Note: the PDK is modified. The flow below ran on IHP SG13G2 with a modified .lib file, in which the cells' delays, pin capacitances and power were randomly rescaled. The results are therefore not those of the original IHP SG13G2. The other PDK files (.lef, .gds, wire RC) are unchanged.

<file path="src/rtl/fact_host.sv">
// Bus master that drives an external factorial core through its register block:
// programs the operand, waits for the core's interrupt (with timeout), reads the 64-bit result.
`timescale 1ns/1ps
module fact_host #(
  parameter logic [7:0] ADDR_BASE   = 8'h20,
  parameter int         TIMEOUT_CYC = 4096
) (
  input  logic        clk,
  input  logic        reset_n,
  input  logic        start,
  input  logic [31:0] operand,
  output logic        busy,
  output logic        done,
  output logic        error,
  output logic [63:0] result,
  output logic        M_req,
  output logic        M_wr,
  output logic [7:0]  M_address,
  output logic [31:0] M_dout,
  input  logic        M_grant,
  input  logic [31:0] M_din,
  input  logic        f_interrupt
);

  typedef enum logic [3:0] {
    IDLE, REQ_W, WR_OP, WR_IE, WR_GO, WAIT_INT, REQ_R, RD_LO, RD_HI, WR_CLR, FIN
  } state_t;

  localparam logic [15:0] TIMEOUT_LAST = 16'(TIMEOUT_CYC - 1);

  state_t      state;
  logic [31:0] op_reg;
  logic [15:0] timer;

  // Bus outputs are loaded on the transition into each state, so they describe the
  // current state and simply hold while the arbiter withholds the grant.
  always_ff @(posedge clk) begin
    if (!reset_n) begin
      state     <= IDLE;
      op_reg    <= '0;
      timer     <= '0;
      busy      <= 1'b0;
      done      <= 1'b0;
      error     <= 1'b0;
      result    <= '0;
      M_req     <= 1'b0;
      M_wr      <= 1'b0;
      M_address <= '0;
      M_dout    <= '0;
    end else begin
      done  <= 1'b0;
      error <= 1'b0;
      case (state)
        IDLE: if (start) begin
          op_reg    <= operand;
          busy      <= 1'b1;
          M_req     <= 1'b1;
          M_wr      <= 1'b0;
          M_address <= ADDR_BASE + 8'd2;
          M_dout    <= '0;
          state     <= REQ_W;
        end
        REQ_W: if (M_grant) begin
          M_wr      <= 1'b1;
          M_address <= ADDR_BASE;
          M_dout    <= op_reg;
          state     <= WR_OP;
        end
        WR_OP: if (M_grant) begin
          M_address <= ADDR_BASE + 8'd1;
          M_dout    <= 32'h1;
          state     <= WR_IE;
        end
        WR_IE: if (M_grant) begin
          M_address <= ADDR_BASE + 8'd3;
          M_dout    <= 32'h1;
          state     <= WR_GO;
        end
        WR_GO: if (M_grant) begin
          M_req  <= 1'b0;
          M_wr   <= 1'b0;
          M_dout <= '0;
          timer  <= '0;
          state  <= WAIT_INT;
        end
        // Interrupt is tested first so it wins over a simultaneous timeout.
        WAIT_INT: begin
          if (f_interrupt) begin
            timer     <= '0;
            M_req     <= 1'b1;
            M_wr      <= 1'b0;
            M_address <= ADDR_BASE + 8'd5;
            state     <= REQ_R;
          end else if (timer == TIMEOUT_LAST) begin
            timer <= '0;
            error <= 1'b1;
            busy  <= 1'b0;
            state <= IDLE;
          end else begin
            timer <= timer + 16'd1;
          end
        end
        REQ_R: if (M_grant) begin
          state <= RD_LO;
        end
        RD_LO: if (M_grant) begin
          result[31:0] <= M_din;
          M_address    <= ADDR_BASE + 8'd6;
          state        <= RD_HI;
        end
        RD_HI: if (M_grant) begin
          result[63:32] <= M_din;
          M_wr          <= 1'b1;
          M_address     <= ADDR_BASE + 8'd4;
          M_dout        <= 32'h1;
          state         <= WR_CLR;
        end
        WR_CLR: if (M_grant) begin
          M_req  <= 1'b0;
          M_wr   <= 1'b0;
          M_dout <= '0;
          state  <= FIN;
        end
        FIN: begin
          done  <= 1'b1;
          busy  <= 1'b0;
          state <= IDLE;
        end
        default: state <= IDLE;
      endcase
    end
  end

endmodule

</file>
<file path="config.mk">
export PLATFORM = ihp-sg13g2
export DESIGN_NAME = fact_host
export DESIGN_NICKNAME = d
export VERILOG_FILES = /design/src/rtl/fact_host.sv
export SDC_FILE = /design/constraint.sdc
export NUM_CORES = 1
export LEC_CHECK = 0
export ABC_AREA = 1
export BUFFER_PORTS_ARGS = -buffer_cell sg13g2_buf_2
export CAP_MARGIN = 30
export CORE_MARGIN = 17
export CORE_UTILIZATION = 59
export DETAILED_ROUTE_END_ITERATION = 8
export GPL_TIMING_DRIVEN = 0
export LIB_FILES = /design/modified/sg13g2_stdcell_typ_1p20V_25C.lib
export PLACE_DENSITY = 0.95
export SLEW_MARGIN = 20
export SYNTH_ARGS = -nofsm -noshare
export SYNTH_HDL_FRONTEND = slang
export SYNTH_SLANG_ARGS = --single-unit
</file>
<file path="constraint.sdc">
create_clock -name clk -period 3.7 [get_ports clk]
set_clock_uncertainty 0.15 [all_clocks]
set_input_delay 0.74 -clock clk [delete_from_list [all_inputs] [get_ports clk]]
set_output_delay 0.74 -clock clk [all_outputs]
set_load 0.01 [all_outputs]
</file>
<file path="ihp-sg13g2_excerpts/config.mk">
# Some lines of ihp-sg13g2/config.mk
# The design's config.mk overrides what is set with ?=.
export DONT_USE_CELLS += \
sg13g2_lgcp_1 \
sg13g2_sighold \
sg13g2_slgcp_1 \
sg13g2_dfrbp_2
export CORE_MARGIN ?= 17.5
export PLACE_DENSITY ?= 0.65
export MIN_ROUTING_LAYER    ?= Metal2
export MAX_ROUTING_LAYER    ?= Metal5
</file>
<file path="ihp-sg13g2_excerpts/tech.lef">
# Some lines of ihp-sg13g2/lef/sg13g2_tech.lef
LAYER Metal1
  TYPE ROUTING ;
  DIRECTION HORIZONTAL ;
  PITCH 0.42 ;
  WIDTH 0.16 ;
END Metal1
LAYER Metal2
  TYPE ROUTING ;
  DIRECTION VERTICAL ;
  PITCH 0.48 ;
  WIDTH 0.20 ;
END Metal2
LAYER Metal3
  TYPE ROUTING ;
  DIRECTION HORIZONTAL ;
  PITCH 0.42 ;
  WIDTH 0.20 ;
END Metal3
LAYER Metal4
  TYPE ROUTING ;
  DIRECTION VERTICAL ;
  PITCH 0.48 ;
  WIDTH 0.20 ;
END Metal4
LAYER Metal5
  TYPE ROUTING ;
  DIRECTION HORIZONTAL ;
  PITCH 0.42 ;
  WIDTH 0.20 ;
END Metal5
# Some lines of ihp-sg13g2/lef/sg13g2_stdcell.lef
SITE CoreSite
  CLASS CORE ;
  SIZE 0.48 BY 3.78 ;
END CoreSite
</file>
<file path="ihp-sg13g2_excerpts/setRC.tcl">
# Some lines of ihp-sg13g2/setRC.tcl
# kohm/um and pF/um, for estimates until the routed wires are extracted.
set_layer_rc -layer Metal2 -resistance 2.53519E-03 -capacitance 1.69121E-04
set_layer_rc -layer Metal3 -resistance 1.54329E-03 -capacitance 1.82832E-04
set_layer_rc -layer Metal4 -resistance 6.31424E-04 -capacitance 1.66454E-04
set_layer_rc -layer Metal5 -resistance 6.84051E-04 -capacitance 8.57431E-05
set_wire_rc -signal -resistance 2.07259E-03 -capacitance 1.73072E-04
set_wire_rc -clock -resistance 2.48603E-03 -capacitance 1.44812E-04
</file>
<file path="ihp-sg13g2_excerpts/modified/cells.lib">
/* Modified .lib (not the original IHP SG13G2 values) */
/* An excerpt, not the whole library; the values are the modified ones that the flow read. It holds,
   for a selection of cell families, the type with the most instances after synthesis of the first
   run. Some cells of the worst setup path after synthesis of the first run are included. Some of
   that path's arcs have their delay table, with only the index points near the path's slews and
   loads. The other tables are samples, cut to their first index points. Everything else is left
   out. */
/* /design/modified/sg13g2_stdcell_typ_1p20V_25C.lib (modified) */
library (sg13g2_stdcell_typ_1p20V_25C) {
  delay_model : table_lookup;
  capacitive_load_unit (1,pf);
  leakage_power_unit : "1pW";
  time_unit : "1ns";
  voltage_unit : "1V";
  input_threshold_pct_fall : 50;
  input_threshold_pct_rise : 50;
  nom_voltage : 1.2;
  output_threshold_pct_fall : 50;
  output_threshold_pct_rise : 50;
  slew_lower_threshold_pct_fall : 20;
  slew_lower_threshold_pct_rise : 20;
  slew_upper_threshold_pct_fall : 80;
  slew_upper_threshold_pct_rise : 80;
  power_lut_template (POWER_7x7ds1) {
    variable_1 : input_transition_time;
    variable_2 : total_output_net_capacitance;
  }
  lu_table_template (TIMING_DELAY_7x7ds1) {
    variable_1 : input_net_transition;
    variable_2 : total_output_net_capacitance;
  }
  power_lut_template (passive_POWER_7x1ds1) {
    variable_1 : input_transition_time;
  }
  cell (sg13g2_a21oi_1) {
    area : 9.072;
    cell_leakage_power : 73.2653;
    pin (Y) {
      direction : "output";
      function : "!((A1*A2)+B1)";
      max_capacitance : 0.3;
      timing () {
        related_pin : "A1";
        timing_sense : negative_unate;
        timing_type : combinational;
        cell_rise (TIMING_DELAY_7x7ds1) {
          index_1 ("0.0186, 0.0966, 0.174");
          index_2 ("0.001, 0.0234, 0.039");
          values ( \
            "0.0473793, 0.18049, 0.271423", \
            "0.0733743, 0.213274, 0.304635", \
            "0.087604, 0.240837, 0.333361" \
          );
        }
      }
      internal_power () {
        related_pin : "B1";
        rise_power (POWER_7x7ds1) {
          index_1 ("0.0186, 0.0966");
          index_2 ("0.001, 0.0234, 0.039");
          values ( \
            "0.00251345, 0.00301494, 0.00296867", \
            "0.00244683, 0.00273601, 0.00278984" \
          );
        }
      }
    }
    pin (A1) {
      direction : "input";
      capacitance : 0.00301392;
      rise_capacitance : 0.00298592;
      fall_capacitance : 0.00304192;
    }
    pin (A2) {
      direction : "input";
      capacitance : 0.00304949;
      rise_capacitance : 0.00309582;
      fall_capacitance : 0.00300316;
    }
    pin (B1) {
      direction : "input";
      capacitance : 0.00287829;
      rise_capacitance : 0.0029488;
      fall_capacitance : 0.00280779;
    }
  }
  cell (sg13g2_and2_1) {
    area : 9.072;
    cell_leakage_power : 97.7031;
    pin (X) {
      direction : "output";
      function : "(A*B)";
      max_capacitance : 0.3;
      timing () {
        related_pin : "A";
        timing_sense : positive_unate;
        timing_type : combinational;
        cell_rise (TIMING_DELAY_7x7ds1) {
          index_1 ("0.0186, 0.0966");
          index_2 ("0.001, 0.0234");
          values ( \
            "0.0696124, 0.141836", \
            "0.103412, 0.176657" \
          );
        }
      }
    }
    pin (A) {
      direction : "input";
      capacitance : 0.00361044;
      rise_capacitance : 0.00361301;
      fall_capacitance : 0.00360785;
    }
    pin (B) {
      direction : "input";
      capacitance : 0.00360129;
      rise_capacitance : 0.00367709;
      fall_capacitance : 0.00352549;
    }
  }
  cell (sg13g2_buf_1) {
    area : 7.2576;
    cell_leakage_power : 98.1821;
    pin (X) {
      direction : "output";
      function : "A";
      max_capacitance : 0.3;
      timing () {
        related_pin : "A";
        timing_sense : positive_unate;
        timing_type : combinational;
        cell_rise (TIMING_DELAY_7x7ds1) {
          index_1 ("0.0186, 0.0966, 0.174, 0.3294");
          index_2 ("0.0234, 0.039, 0.0648, 0.108");
          values ( \
            "0.147603, 0.20338, 0.295448, 0.44924", \
            "0.191012, 0.24688, 0.338803, 0.492831", \
            "0.218597, 0.274359, 0.366437, 0.520259", \
            "0.259461, 0.315118, 0.40678, 0.560421" \
          );
        }
      }
    }
    pin (A) {
      direction : "input";
      capacitance : 0.00237656;
      rise_capacitance : 0.00240737;
      fall_capacitance : 0.00234575;
    }
  }
  cell (sg13g2_dfrbpq_1) {
    area : 48.9888;
    cell_leakage_power : 342.046;
    pin (Q) {
      direction : "output";
      function : "IQ";
      max_capacitance : 0.3;
      timing () {
        related_pin : "CLK";
        timing_sense : non_unate;
        timing_type : rising_edge;
        cell_rise (TIMING_DELAY_7x7ds1) {
          index_1 ("0.0186, 0.0966, 0.174");
          index_2 ("0.001, 0.0234, 0.039");
          values ( \
            "0.142244, 0.201616, 0.241034", \
            "0.176434, 0.236329, 0.275852", \
            "0.199792, 0.259578, 0.299091" \
          );
        }
      }
    }
    pin (CLK) {
      direction : "input";
      capacitance : 0.00324053;
      rise_capacitance : 0.00347414;
      fall_capacitance : 0.00296797;
      internal_power () {
        rise_power (passive_POWER_7x1ds1) {
          index_1 ("0.0186, 0.0966, 0.174");
          values ( \
            "0.00729089, 0.00703593, 0.00705335" \
          );
        }
      }
    }
    pin (D) {
      direction : "input";
      capacitance : 0.00166096;
      rise_capacitance : 0.00164915;
      fall_capacitance : 0.00167277;
    }
    pin (RESET_B) {
      direction : "input";
      capacitance : 0.00595139;
      rise_capacitance : 0.00596301;
      fall_capacitance : 0.0059417;
    }
    ff (IQ,IQN) {
      clear : "RESET_B'";
      clocked_on : "CLK";
      next_state : "D";
    }
  }
  cell (sg13g2_inv_1) {
    area : 5.4432;
    cell_leakage_power : 36.5419;
    pin (Y) {
      direction : "output";
      function : "!(A)";
      max_capacitance : 0.3;
      timing () {
        related_pin : "A";
        timing_sense : negative_unate;
        timing_type : combinational;
        cell_rise (TIMING_DELAY_7x7ds1) {
          index_1 ("0.0186, 0.0966");
          index_2 ("0.001, 0.0234");
          values ( \
            "0.0158348, 0.0653706", \
            "0.0306717, 0.0980818" \
          );
        }
      }
    }
    pin (A) {
      direction : "input";
      capacitance : 0.00369901;
      rise_capacitance : 0.00376577;
      fall_capacitance : 0.00363227;
    }
  }
  cell (sg13g2_nand2_1) {
    area : 7.2576;
    cell_leakage_power : 66.6214;
    pin (Y) {
      direction : "output";
      function : "!(A*B)";
      max_capacitance : 0.3;
      timing () {
        related_pin : "A";
        timing_sense : negative_unate;
        timing_type : combinational;
        cell_rise (TIMING_DELAY_7x7ds1) {
          index_1 ("0.0186, 0.0966");
          index_2 ("0.001, 0.0234, 0.039");
          values ( \
            "0.0272616, 0.104232, 0.156115", \
            "0.0524467, 0.155416, 0.209149" \
          );
        }
      }
    }
    pin (A) {
      direction : "input";
      capacitance : 0.00378057;
      rise_capacitance : 0.00383521;
      fall_capacitance : 0.00372593;
    }
    pin (B) {
      direction : "input";
      capacitance : 0.00390134;
      rise_capacitance : 0.0040558;
      fall_capacitance : 0.00374686;
    }
  }
  cell (sg13g2_nor2_1) {
    area : 7.2576;
    cell_leakage_power : 54.7295;
    pin (Y) {
      direction : "output";
      function : "!(A+B)";
      max_capacitance : 0.3;
    }
    pin (A) {
      direction : "input";
      capacitance : 0.00419614;
      rise_capacitance : 0.00415681;
      fall_capacitance : 0.00423547;
    }
    pin (B) {
      direction : "input";
      capacitance : 0.0040283;
      rise_capacitance : 0.00413002;
      fall_capacitance : 0.00392657;
    }
  }
  cell (sg13g2_nor3_2) {
    area : 16.3296;
    pin (Y) {
      direction : "output";
      function : "!(A+B+C)";
      max_capacitance : 0.6;
      timing () {
        related_pin : "A";
        timing_sense : negative_unate;
        timing_type : combinational;
        cell_fall (TIMING_DELAY_7x7ds1) {
          index_1 ("0.3294, 0.6408");
          index_2 ("0.001, 0.0468");
          values ( \
            "0.104721, 0.234089", \
            "0.139918, 0.320943" \
          );
        }
      }
    }
    pin (A) {
      direction : "input";
      capacitance : 0.00794837;
      rise_capacitance : 0.0078576;
      fall_capacitance : 0.00803915;
    }
    pin (B) {
      direction : "input";
      capacitance : 0.00793748;
      rise_capacitance : 0.00793521;
      fall_capacitance : 0.00793975;
    }
    pin (C) {
      direction : "input";
      capacitance : 0.00768915;
      rise_capacitance : 0.00792555;
      fall_capacitance : 0.00745275;
    }
  }
  cell (sg13g2_o21ai_1) {
    area : 9.072;
    cell_leakage_power : 82.316;
    pin (Y) {
      direction : "output";
      function : "!((A1+A2)*B1)";
      max_capacitance : 0.3;
      timing () {
        related_pin : "A1";
        timing_sense : negative_unate;
        timing_type : combinational;
        cell_rise (TIMING_DELAY_7x7ds1) {
          index_1 ("0.0186, 0.0966");
          index_2 ("0.001, 0.0234");
          values ( \
            "0.0655047, 0.219154", \
            "0.0934413, 0.250911" \
          );
        }
      }
      internal_power () {
        related_pin : "B1";
        rise_power (POWER_7x7ds1) {
          index_1 ("0.0186, 0.0966, 0.174");
          index_2 ("0.001, 0.0234, 0.039");
          values ( \
            "0.00134639, 0.00175468, 0.00174862", \
            "0.00122446, 0.00156704, 0.00159802", \
            "0.00134234, 0.00145203, 0.00156044" \
          );
        }
      }
    }
    pin (A1) {
      direction : "input";
      capacitance : 0.00465274;
      rise_capacitance : 0.00478057;
      fall_capacitance : 0.00452491;
    }
    pin (A2) {
      direction : "input";
      capacitance : 0.00461003;
      rise_capacitance : 0.00486801;
      fall_capacitance : 0.00435205;
    }
    pin (B1) {
      direction : "input";
      capacitance : 0.00442929;
      rise_capacitance : 0.00455348;
      fall_capacitance : 0.0043051;
    }
  }
  cell (sg13g2_or3_1) {
    area : 12.7008;
    cell_leakage_power : 99.9769;
    pin (X) {
      direction : "output";
      function : "(A+B+C)";
      max_capacitance : 0.3;
      timing () {
        related_pin : "A";
        timing_sense : positive_unate;
        timing_type : combinational;
        cell_rise (TIMING_DELAY_7x7ds1) {
          index_1 ("0.0186, 0.0966, 0.174");
          index_2 ("0.001, 0.0234");
          values ( \
            "0.0484173, 0.0991478", \
            "0.0790815, 0.130108", \
            "0.0999292, 0.151774" \
          );
        }
      }
    }
    pin (A) {
      direction : "input";
      capacitance : 0.0025164;
      rise_capacitance : 0.00252667;
      fall_capacitance : 0.00250615;
    }
    pin (B) {
      direction : "input";
      capacitance : 0.0024518;
      rise_capacitance : 0.00248745;
      fall_capacitance : 0.00241615;
    }
    pin (C) {
      direction : "input";
      capacitance : 0.00233099;
      rise_capacitance : 0.00242441;
      fall_capacitance : 0.00223758;
    }
  }
  cell (sg13g2_tiehi) {
    area : 7.2576;
    cell_leakage_power : 38.9043;
    pin (L_HI) {
      direction : "output";
      function : "1";
    }
  }
  cell (sg13g2_xnor2_1) {
    area : 14.5152;
    cell_leakage_power : 177.238;
    pin (Y) {
      direction : "output";
      function : "!(A^B)";
      max_capacitance : 0.3;
      timing () {
        related_pin : "A";
        timing_sense : non_unate;
        timing_type : combinational;
        cell_rise (TIMING_DELAY_7x7ds1) {
          index_1 ("0.0186, 0.0966, 0.174");
          index_2 ("0.001, 0.0234");
          values ( \
            "0.0429729, 0.147268", \
            "0.0647309, 0.172681", \
            "0.0782473, 0.19463" \
          );
        }
      }
    }
    pin (A) {
      direction : "input";
      capacitance : 0.00725211;
      rise_capacitance : 0.00729492;
      fall_capacitance : 0.00720929;
    }
    pin (B) {
      direction : "input";
      capacitance : 0.00656392;
      rise_capacitance : 0.0065914;
      fall_capacitance : 0.00653644;
    }
  }
}
</file>
(results with the modified .lib)
-- Word level (Yosys, flattened, before mapping)
Cells that the tools add are included.
W data, S select, Z words.
- register bits after elaboration: 161
- bits of input ports: 69
- output and inout port bits: 109
- word-level logic and storage cells: 105
- add/sub/neg operators: 1
- equal/unequal tests: 27
- mux-type cells: 42
- bitwise operators: 2
- reductions and logical operators: 21
- operator list (cell ; number):
    $mux W32 ; 4
    $pmux W32 S4 ; 1
    $mux W8 ; 7
    $pmux W8 S7 ; 1
    $mux W16 ; 3
    $mux W4 ; 11
    $pmux W4 S10 ; 1
    $pmux W16 S2 ; 1
    $ne A2 B2 Y1 const B ; 12
    $add A16 B1 Y16 const B ; 1
    $eq A16 B12 Y1 const B ; 1
    $eq A4 B3 Y1 const B ; 4
    $eq A4 B4 Y1 const B ; 3
    $mux W1 ; 10
    $reduce_and A10 Y1 ; 1
    $reduce_and A5 Y1 ; 2
    $eq A4 B2 Y1 const B ; 2
    $reduce_and A2 Y1 ; 4
    $reduce_and A4 Y1 ; 2
    $reduce_and A8 Y1 ; 1
    $reduce_bool A4 Y1 ; 2
    $reduce_bool A7 Y1 ; 1
    $ne A2 B1 Y1 const B ; 3
    $pmux W1 S3 ; 2
    9 further kinds ; 13

-- Depth between registers and ports, before layout
Gate-level depths: netlist of the first run.
- word-level depth: 4
- mapped depth: 11
- mapped depth without buffers: 10

-- Worst setup path before layout of the first run
Ideal clock, no wire load.
- path kind: input port to flip-flop
- from: in reset_n
- to: reg M_dout[15]
- arrival: 1.538 ns
- required time: 3.422 ns
- slack: 1.884 ns
- cell stages on the path: 4
- cells stage by stage: inv_1 -> buf_1 -> buf_1 -> nor3_2
- RTL lines (what ; line ; RTL):
    start, declared ; 9 ; input logic reset_n,
    end signal, assigned ; 66 ; M_dout <= op_reg;
    end, declared ; 19 ; output logic [31:0] M_dout,
No word-level cell between the ends.

-- Worst setup path in the final report of the first run
- from: reg state[3]
- to: reg result[40]
- cells in the longest elaborated chain, start to end: 2
- RTL lines (what ; line ; RTL):
    start, declared ; 31 ; state_t state;
    start signal, assigned ; 39 ; state <= IDLE;
    start signal, assigned ; 61 ; state <= REQ_W;
    start signal, assigned ; 67 ; state <= WR_OP;
    $eq A4 B4 Y1 ; 53 ; case (state)
    $reduce_and A2 Y1 (no source line) ; -- ;
    end signal, assigned ; 112 ; result[63:32] <= M_din;
    end, declared ; 15 ; output logic [63:0] result,
Every way passes these cells.
A chain may end at the register's enable or synchronous reset.

-- Cells and area after synthesis of the first run, for the excerpt's cell types
- instances and area (cell ; number ; total area (um^2)):
    dfrbpq_1 ; 157 ; 7691.2
    a21oi_1 ; 156 ; 1415.2
    inv_1 ; 126 ; 685.8
    o21ai_1 ; 105 ; 952.6
    nor2_1 ; 38 ; 275.8
    nor3_2 ; 28 ; 457.2
    buf_1 ; 28 ; 203.2
    nand2_1 ; 19 ; 137.9
    and2_1 ; 4 ; 36.3
    or3_1 ; 3 ; 38.1
    xnor2_1 ; 1 ; 14.5
    tiehi ; 1 ; 7.3
    types not in the excerpt (23) ; 128 ; 1433.3
    all cells ; 794 ; 13348.5

-- Cell delays on the worst setup path before layout of the first run
Ideal clock, no wire load.
- path kind: input port to flip-flop
- input arrival: 0.7400 ns
- arc by arc (cell ; timing arc ; edge in and out ; slew at the input (ns) ; fanout ; output load (pF) ; cell delay (ns) ; output arrival (ns)):
    inv_1 ; A -> Y ; fall -> rise ; 0.0000 ; 3 ; 0.0106 ; 0.0317 ; 0.7717
    buf_1 ; A -> X ; rise -> rise ; 0.0363 ; 10 ; 0.0411 ; 0.2209 ; 0.9926
    buf_1 ; A -> X ; rise -> rise ; 0.2243 ; 10 ; 0.0786 ; 0.4285 ; 1.4211
    nor3_2 ; A -> Y ; rise -> fall ; 0.4183 ; 1 ; 0.0017 ; 0.1169 ; 1.5380
- arrival: 1.5380 ns
- required time: 3.4219 ns
- slack: 1.8839 ns

(results with the modified .lib)
==> reports/qor.yml, run 1 <==
status: "finished with violations"
yosysTopAreaCellShare_pct: 57.6
synth_commonest_cells: "157 x dfrbpq_1, 156 x a21oi_1, 126 x inv_1"
syn_area_sq_um: 13300
critical_path_required_ps: 3940
fin_crit_sh_pct: 61.3
avgSynthCellArea_sq_um: 16.8
postCtsSetupBuffers: 0
place.gp.congestion: 0.572
fp-row-count: 39
hpwlAfterDp_microns: 23600
cts_resized: 0
synthTopCellsByArea: "dfrbpq_1 58%, a21oi_1 11%, o21ai_1 7.1%"
core_sq_um: 22100
hp-class: "reg2reg"
synth_seq_cells: 157
worst_pin_slew_ps: 443
final_max_slew_viol_count: 0
yosysTopAreaCell: "dfrbpq_1"
violations: "fanout limit"
numCtsBuffers: 49
cap_viol_max_count: 0
pin_count: 178
largest_reg_flops: 64
finalHoldViolations: 0
fin_crit_ps: 2270
root_buffer: "buf_8"
synth_cell_type_count: 35
hold_buffers: 0
min_from: "result[22]"
grt_pass1_vias: 6881
grt_usage_pct: 12.6
arrival_ps: 2510
insertion_delay_ps: 510
synth_cells: 794
initial_core_util_pct: 60.5
rsz0062_at_grt: "false"
seq_area_frac_synth_pct: 57.6
fin_setup_tns_ps: 0
p_per_area_nw_per_um2: 266
syn2layout_area_growth_pct: 34.4
grt_pass1_wl_microns: 48600
fin_total_pwr_uw: 4780
wl_per_cell_microns: 25.7
drive_above_1_share_pct: 26.5
fmax_mhz: 441
r2r_end: "result[40]"
finalSetupViolations: 0
diodes: 0
cts_tree: "done"
grt_max_degree: 17
cp_max_fo: 8
reg2regPathDepth: 10
port_buffers: 173
cp-endpoint: "result[40]"
critPathKind: "reg2reg"
drv_fanout: 1
slew-limit-headroom_pct: 82.4
nFillCells: 808
drc: 0
htreeDepth: 5
die-area_sq_um: 34000
cp-end-kind: "flip-flop"
n_tap_cell: 0
nNetsFinal: 1294
dr.first_iter.drc_count: 485
crit_start: "state[3]"
fp.dieH_microns: 184
cts_sinks: 157
ir_worst_vdd_uv: 3650
num_vias: 6755
overflow: 0
power.leakage_uw: 0.292
cp-start-kind: "flip-flop"
totalWireLength_microns: 31500
yosysMostFrequentCell: "dfrbpq_1"
dieWidth_microns: 184
via_per_inst: 5.51
ys_warn_count: 1
first_pass_iters: 5
synth_flop_cell: "dfrbpq_1"
clk_pin_slew_worst_paths_ps: 40
antenna_found_initial: 0
clockBufferDepth: 3
holdWs_ps: 111
r2r_slack_ps: 1430
final_antenna_net_count: 0
r2r-start: "state[3]"
[through the flow]
step | area, sq um | worst slack [ps] | util, % | std cells
2_1_floorplan | 14500 | 1880 | - | 953
3_3_place_gp | 16100 | 1560 | 72.8 | 1126
3_5_place_dp | 16400 | 1210 | 74.4 | 1174
4_1_cts | 17900 | 1410 | 81.3 | 1226
5_1_grt | 17900 | 1270 | 81.3 | 1226
6_report | 17900 | 1430 | 81.3 | 1226
[critical path, stage by stage, from the launching register on]
cell	delay [ps]
dfrbpq_1	240
inv_2	50
nor2_1	140
nand2_1	250
nor2_1	150
buf_4	180
buf_1	270
buf_4	240
buf_1	300
o21ai_1	120
a21oi_1	80
[cells in the final DEF, fill, tap and decap left out, types with 16 or more instances in the layout]
master / n
nor2_1: 38
o21ai_1: 105
nor2_2: 35
a21oi_1: 156
buf_8: 41
dfrbpq_1: 157
nor3_1: 20
buf_2: 187
nand2_1: 19
nor3_2: 28
tiehi: 157
inv_1: 129
buf_16: 16
buf_1: 76
[where the power goes]
group	total [uW]	internal (uW)	switching (uW)
combinational	1300	408	894
clock	1560	943	614
sequential	1920	1790	131
total	4780	3140	1640
[cell families (layout without fill, tap and decap cells)]
logic type	after synthesis	after routing	share of synthesized area, %
compound gates	269	269	18.5
xor+xnor	1	1	0.109
buf+inv	187	460	10.0
flops	157	157	57.6
other cells	2	161	0.109
simple gates	178	178	13.6
[worst min path at each step]
stage | endpoint | slack [ps] | cells past startpoint
global placement | op_reg[15] | 100 | 2
finish | result[22] | 110 | 2
global route | op_reg[23] | 120 | 2
floorplan | op_reg[0] | 90 | 2
CTS | op_reg[14] | 120 | 2
detailed placement | op_reg[17] | 110 | 2
[layer usage]
layer / global-route usage (%) / part of all wire, % / routed length [microns]
Metal2: 33.4 / 53 / 16700
Metal3: 18.5 / 42 / 13200
Metal4: 0.304 / 5.0 / 1580
Metal5: 0 / 0.079 / 25
[final cells by class]
| type | instances | area, sq um | area share (%) |
|---|---|---|---|
| Clock buffer | 49 | 1500 | 8.38 |
| Sequential cell | 157 | 7690 | 42.9 |
| Buffer | 55 | 591 | 3.30 |
| Clock inverter | 3 | 16.3 | 0.0910 |
| Timing Repair Buffer | 221 | 1920 | 10.7 |
| Inverter | 132 | 744 | 4.15 |
| Multi-Input combinational cell | 448 | 4310 | 24.0 |
| Tie cell | 161 | 1170 | 6.51 |
Note: power is estimated with default switching activity, not from simulation.
==> inputs of run 2 (changes only) <==
--- a/config.mk
+++ b/config.mk
@@ -9,11 +9,11 @@
 export BUFFER_PORTS_ARGS = -buffer_cell sg13g2_buf_2
 export CAP_MARGIN = 30
 export CORE_MARGIN = 17
-export CORE_UTILIZATION = 59
+export CORE_UTILIZATION = 49
 export DETAILED_ROUTE_END_ITERATION = 8
 export GPL_TIMING_DRIVEN = 0
 export LIB_FILES = /design/modified/sg13g2_stdcell_typ_1p20V_25C.lib
-export PLACE_DENSITY = 0.95
+export PLACE_DENSITY = 0.85
 export SLEW_MARGIN = 20
 export SYNTH_ARGS = -nofsm -noshare
 export SYNTH_HDL_FRONTEND = slang
==> constraint.sdc (replaced) <==
create_clock -name clk -period 1.9 [get_ports clk]
set_clock_uncertainty 0.15 [all_clocks]
set_input_delay 0.38 -clock clk [delete_from_list [all_inputs] [get_ports clk]]
set_output_delay 0.38 -clock clk [all_outputs]
set_load 0.01 [all_outputs]
(results with the modified .lib)
==> reports/qor.yml, run 2 (same netlist as run 1, synthesis figures left out) <==
status: "finished with violations"  # unchanged
violations: "fanout limit"  # unchanged
final_common_cell: "buf_2"  # unchanged
via_per_inst: 5.48  # was 5.51
core_sq_um: 26800  # was 22100 sq um
cp_max_fo: 8  # unchanged
dr.first_iter.drc_count: 409  # was 485
fmax_mhz: 548  # was 441 MHz
clkPwrFrac_pct: 31.9  # was 32.6%
num_vias: 7100  # was 6755
arrival_ps: 2060  # was 2510 ps
port_buffers: 173  # unchanged
wl_metal2_microns: 18500  # was 16700 microns
place.gp.congestion: 0.593  # was 0.572
root_buffer: "buf_8"  # unchanged
hpwlAfterDp_microns: 24100  # was 23600 microns
cts_tree: "done"  # unchanged
metal4_length_microns: 1530  # was 1580 microns
n_tap_cell: 0  # unchanged
cp-start-kind: "flip-flop"  # unchanged
finalHoldViolations: 0  # unchanged
htreeDepth: 5  # unchanged
slew-limit-headroom_pct: 80.8  # was 82.4%
dieWidth_microns: 199  # was 184 microns
numCtsBuffers: 49  # unchanged
fin_total_pwr_uw: 9510  # was 4780 uW
grt_max_degree: 17  # unchanged
intPower_uw: 6220  # was 3140 uW
drc: 0  # unchanged
fin_crit_ps: 1820  # was 2270 ps
insertion_delay_ps: 500  # was 510 ps
most-common-layout-cells: "199 x buf_2, 157 x tiehi, 156 x dfrbpq_1, 156 x a21oi_1, 129 x inv_1"  # was 187 x buf_2, 157 x dfrbpq_1, 157 x tiehi
finalSetupViolations: 0  # unchanged
wl_per_cell_microns: 26.4  # was 25.7 microns
p_seq_share_pct: 39.6  # was 40.2%
routed-wl-metal3_microns: 14200  # was 13200 microns
fin_crit_sh_pct: 96.0  # was 61.3%
critPathKind: "reg2reg"  # unchanged
antenna_found_initial: 0  # unchanged
p_per_area_nw_per_um2: 496  # was 266 nW/um^2
final_antenna_net_count: 0  # unchanged
worst_pin_slew_ps: 482  # was 443 ps
fp-row-count: 43  # was 39
clk_pin_slew_worst_paths_ps: 40  # about the same
clockBufferDepth: 3  # unchanged
grt_pass1_wl_microns: 51900  # was 48600 microns
drv_fanout: 1  # unchanged
largest_reg_flops: 64  # unchanged
diodes: 0  # unchanged
final_area_sq_um: 19200  # was 17900 sq um
drive_above_1_share_pct: 27.5  # was 26.5%
fp.dieH_microns: 199  # was 184 microns
totalWireLength_microns: 34200  # was 31500 microns
final_max_slew_viol_count: 0  # unchanged
cts_sinks: 157  # unchanged
grt_pass1_vias: 7211  # was 6881
ir_worst_vdd_uv: 6110  # was 3650 uV
initial_core_util_pct: 49.9  # was 60.5%
rsz0062_at_grt: "true"  # was false
grt_usage_pct: 11.6  # was 12.6%
first_pass_iters: 4  # was 5
cp-end-kind: "flip-flop"  # unchanged
cap_viol_max_count: 0  # unchanged
power.leakage_uw: 0.462  # was 0.292 uW
sw_frac_of_total_pct: 34.6  # was 34.3%
die-area_sq_um: 39600  # was 34000 sq um
syn2layout_area_growth_pct: 43.6  # was 34.4%
critical_path_required_ps: 2140  # was 3940 ps
dpl-instance-area_sq_um: 16400  # unchanged
p_sw_uw: 3290  # was 1640 uW
hp-class: "in2reg"  # was reg2reg
overflow: 0  # unchanged
pin_count: 178  # unchanged
fin_setup_tns_ps: 0  # unchanged
comb_power_share_pct: 28.5  # was 27.2%
nNetsFinal: 1364  # was 1294
## run 2: layout make-up
class	count	area (sq um)
multi-input cells	448	4330
fillers	1093	7590
inverters	132	744
repair buffers	291	3120
tie cells	161	1170
clock inverters	3	16.3
clock buffers	49	1500
flip-flops and latches	157	7690
plain buffers	55	591
## run 2: timing repair
item / 4_1_cts / 5_1_grt
setup endpoints to repair: 107 / 116
gates resized for setup: 17 / 23
hold buffers: 64 / 0
endpoints found under the hold margin: 96 / 0
pin swaps: 1 / 2
setup buffers: 2 / 4
## run 2: through the flow
stage               hold WS [ps]  setup slack [ps]  instances  utilization (%)
detailed placement           106              -357       1174             61.4
global route                23.0             -7.76       1296             71.7
global placement             101              95.0       1126             60.1
finish                      43.8              76.6       1296             71.7
CTS                         16.8              19.0       1292             71.2
floorplan                   94.3               396        953                -
## run 2: final timing paths
path         cells after the start  slack, ps  startpoint          to
max                             10         80    state[1]  result[16]
min                              4         40     reset_n   timer[15]
max reg2reg                     10         80    state[1]  result[16]
min reg2reg                      2        110   result[7]   result[7]
## run 2: worst max-delay path, cell delays in order, from the launching register on
cell and delay (ps):
dfrbpq_1 170, buf_8 120, nand2_1 160, nor2_2 150
nand2_1 100, buf_4 130, buf_2 180, buf_2 170
buf_4 160, o21ai_1 140, a21oi_1 70
## run 2: metal layers
layer	part of all wire (%)	GRT usage, %	vias to the layer above
Metal5	0.026	0	-
Metal4	4.5	0.391	2
Metal2	54	30.4	3276
Metal3	42	17.0	250
Metal1	-	-	3572
## run 2: power by group through the flow
stage / registers [uW] / clock network [uW] / logic, uW
6_report: 3760 / 3040 / 2710
5_1_grt: 3800 / 3210 / 2960
4_1_cts: 3750 / 3040 / 2590
3_5_place_dp: 3770 / 0 / 2440
3_3_place_gp: 3740 / 0 / 2300
2_1_floorplan: 3790 / 0 / 1610
==> inputs of run 3 (changes only) <==
--- a/config.mk
+++ b/config.mk
@@ -9,11 +9,11 @@
 export BUFFER_PORTS_ARGS = -buffer_cell sg13g2_buf_2
 export CAP_MARGIN = 30
 export CORE_MARGIN = 17
-export CORE_UTILIZATION = 49
+export CORE_UTILIZATION = 55
 export DETAILED_ROUTE_END_ITERATION = 8
 export GPL_TIMING_DRIVEN = 0
 export LIB_FILES = /design/modified/sg13g2_stdcell_typ_1p20V_25C.lib
-export PLACE_DENSITY = 0.85
+export PLACE_DENSITY = 0.9
 export SLEW_MARGIN = 20
 export SYNTH_ARGS = -nofsm -noshare
 export SYNTH_HDL_FRONTEND = slang
==> constraint.sdc (replaced) <==
create_clock -name clk -period 1.7 [get_ports clk]
set_clock_uncertainty 0.15 [all_clocks]
set_input_delay 0.34 -clock clk [delete_from_list [all_inputs] [get_ports clk]]
set_output_delay 0.34 -clock clk [all_outputs]
set_load 0.01 [all_outputs]
(results with the modified .lib)
==> reports/qor.yml, run 3 (same netlist as run 1, synthesis figures left out) <==
fin_crit_ps: 1790  # was 1820 ps
intPower_uw: 7370  # was 6220 uW
cts_tree: "done"  # unchanged
fin_crit_sh_pct: 106  # was 96.0%
cap_viol_max_count: 0  # unchanged
hp-class: "reg2reg"  # was in2reg
crit_top_cell: "buf_8"
largest_reg_flops: 64  # unchanged
slew-limit-headroom_pct: 81.7  # was 80.8%
metal4_length_microns: 5860  # was 1530 microns
critPathKind: "reg2reg"  # unchanged
cts_sinks: 157  # unchanged
cp_top_family: "buffers and inverters"  # unchanged
grt_pass1_vias: 7534  # was 7211
fp-row-count: 40  # was 43
num_vias: 8142  # was 7100
die-area_sq_um: 36000  # was 39600 sq um
p_per_area_nw_per_um2: 585  # was 496 nW/um^2
wl_metal2_microns: 21100  # was 18500 microns
numCtsBuffers: 49  # unchanged
clk_pin_slew_worst_paths_ps: 40  # about the same
place.gp.congestion: 0.585  # was 0.593
crit_slowest_cell: "dfrbpq_1"  # was buf_2
diodes: 0  # unchanged
fmax_mhz: 557  # was 548 MHz
r2r_slack_ps: -90  # was 80 ps
dieWidth_microns: 190  # was 199 microns
min_path_cells: 2  # was 4
cp-start-kind: "flip-flop"  # unchanged
cp-end-kind: "flip-flop"  # unchanged
first_pass_iters: 5  # was 4
insertion_delay_ps: 510  # was 500 ps
overflow: 0  # unchanged
finalHoldViolations: 0  # unchanged
rsz0062_at_grt: "true"  # unchanged
clkPwrFrac_pct: 30.3  # was 31.9%
drive_above_1_share_pct: 29.9  # was 27.5%
min_to: "result[22]"  # was timer[15]
root_buffer: "buf_8"  # unchanged
grt_pass1_wl_microns: 56700  # was 51900 microns
arrival_ps: 2030  # was 2060 ps
nNetsFinal: 1390  # was 1364
syn2layout_area_growth_pct: 49.0  # was 43.6%
antenna_found_initial: 0  # unchanged
clockBufferDepth: 3  # unchanged
drv_fanout: 1  # unchanged
wl_per_cell_microns: 32.5  # was 26.4 microns
totalWireLength_microns: 42900  # was 34200 microns
min_from: "result[22]"  # was reset_n
violations: "fanout limit, setup timing"  # was fanout limit
sw_frac_of_total_pct: 36.6  # was 34.6%
r2r_end: "op_reg[11]"  # was result[16]
drc: 0  # unchanged
grt_usage_pct: 14.0  # was 11.6%
fin_total_pwr_uw: 11600  # was 9510 uW
worst_slack_ps: -94.9  # was 76.6 ps
comb_power_share_pct: 33.3  # was 28.5%
critical_path_required_ps: 1940  # was 2140 ps
core_sq_um: 23400  # was 26800 sq um
grt_max_degree: 17  # unchanged
fin_setup_tns_ps: -1890  # was 0 ps
final_common_cell: "buf_2"  # unchanged
p_sw_uw: 4250  # was 3290 uW
routed-wl-metal3_microns: 15900  # was 14200 microns
pin_count: 178  # unchanged
reg2regPathDepth: 11  # was 10
worst_pin_slew_ps: 459  # was 482 ps
final_antenna_net_count: 0  # unchanged
most-common-layout-cells: "200 x buf_2, 157 x tiehi, 155 x dfrbpq_1"  # was 199 x buf_2, 157 x tiehi, 156 x dfrbpq_1, 156 x a21oi_1, 129 x inv_1
via_per_inst: 6.16  # was 5.48
initial_core_util_pct: 56.9  # was 49.9%
n_tap_cell: 0  # unchanged
hpwlAfterDp_microns: 23700  # was 24100 microns
p_seq_share_pct: 36.5  # was 39.6%
power.leakage_uw: 0.319  # was 0.462 uW
cp_max_fo: 8  # unchanged
slowest_delay_ps: 170  # was 180 ps
htreeDepth: 5  # unchanged
dp_slack_ps: -554  # was -357 ps
finalSetupViolations: 51  # was 0
final_max_slew_viol_count: 0  # unchanged
path_cells: "buf_8 > nor2_2 > inv_2 > nor2_1 > nand2_1 > buf_8 > buf_8 > buf_2 > buf_8 > o21ai_1 > a21oi_1"  # was buf_8 > nand2_1 > nor2_2 > nand2_1 > buf_4 > buf_2 > buf_2 > buf_4 > o21ai_1 > a21oi_1
dr.first_iter.drc_count: 883  # was 409
ir_worst_vdd_uv: 9240  # was 6110 uV
status: "finished with violations"  # unchanged
r2r-start: "state[0]"  # was state[1]
port_buffers: 173  # unchanged
critPathBufInv: 6  # was 5
fp.dieH_microns: 190  # was 199 microns
==> run 3: cell count changes in the layout (fill, tap and decap cells not counted), sizes merged <==
cell         change
buf             +25
dlygate4sd3      +1
==> run 3: cell type report <==
type | count | area (sq um)
plain buffers | 54 | 642
flip-flops and latches | 157 | 7690
multi-input cells | 448 | 4460
clock inverters | 3 | 16.3
inverters | 132 | 755
clock buffers | 49 | 1500
tie cells | 161 | 1170
fillers | 691 | 3550
repair buffers | 318 | 3650
==> run 3: timing repair <==
action	4_1_cts	5_1_grt
resized for setup	53	61
hold buffers	65	0
hold endpoints to repair	97	0
setup endpoints to repair	129	122
setup buffers	15	18
pin swaps	7	17
==> run 3: routing by layer <==
| metal | up-vias | share of wire [%] | global-route usage, % |
|---|---|---|---|
| Metal3 | 707 | 37 | 18.8 |
| Metal1 | 3630 | - | - |
| Metal4 | 11 | 14 | 2.90 |
| Metal2 | 3794 | 49 | 36.8 |
| Metal5 | - | 0.13 | 0 |
==> run 3: worst min-delay path, cell delays in order, from the launching register on <==
cell      delay [ps]
dfrbpq_1         160
inv_1             30
a21oi_1           50
==> run 3: worst max-delay path by stage <==
stage             start          to  slack [ps]  cells past startpoint
2_1_floorplan  state[1]  M_dout[15]         200                     10
3_3_place_gp    reset_n  M_dout[21]         -50                      5
3_5_place_dp   state[3]  result[34]        -550                     10
4_1_cts        state[1]  M_dout[19]           5                     12
5_1_grt        state[0]   M_dout[4]        -170                     11
6_report       state[0]  op_reg[11]         -90                     11
==> run 3: through the flow <==
step | hold WS [ps] | instances | area [sq um] | utilization (%)
final | 116 | 1322 | 19900 | 84.8
after global routing | 125 | 1322 | 19900 | 84.8
after CTS | 60.7 | 1306 | 19300 | 82.5
after detailed placement | 108 | 1174 | 16400 | 70.0
after global placement | 102 | 1126 | 16100 | 68.6
after floorplan | 94.3 | 953 | 14500 | -
==> run 3: power by group through the flow <==
| stage | registers (uW) | clock network, uW | logic [uW] |
|---|---|---|---|
| after detailed placement | 4210 | 0 | 2720 |
| after global routing | 4280 | 3680 | 4080 |
| after CTS | 4190 | 3410 | 3030 |
| final | 4240 | 3520 | 3870 |
| after floorplan | 4240 | 0 | 1800 |
| after global placement | 4180 | 0 | 2550 |
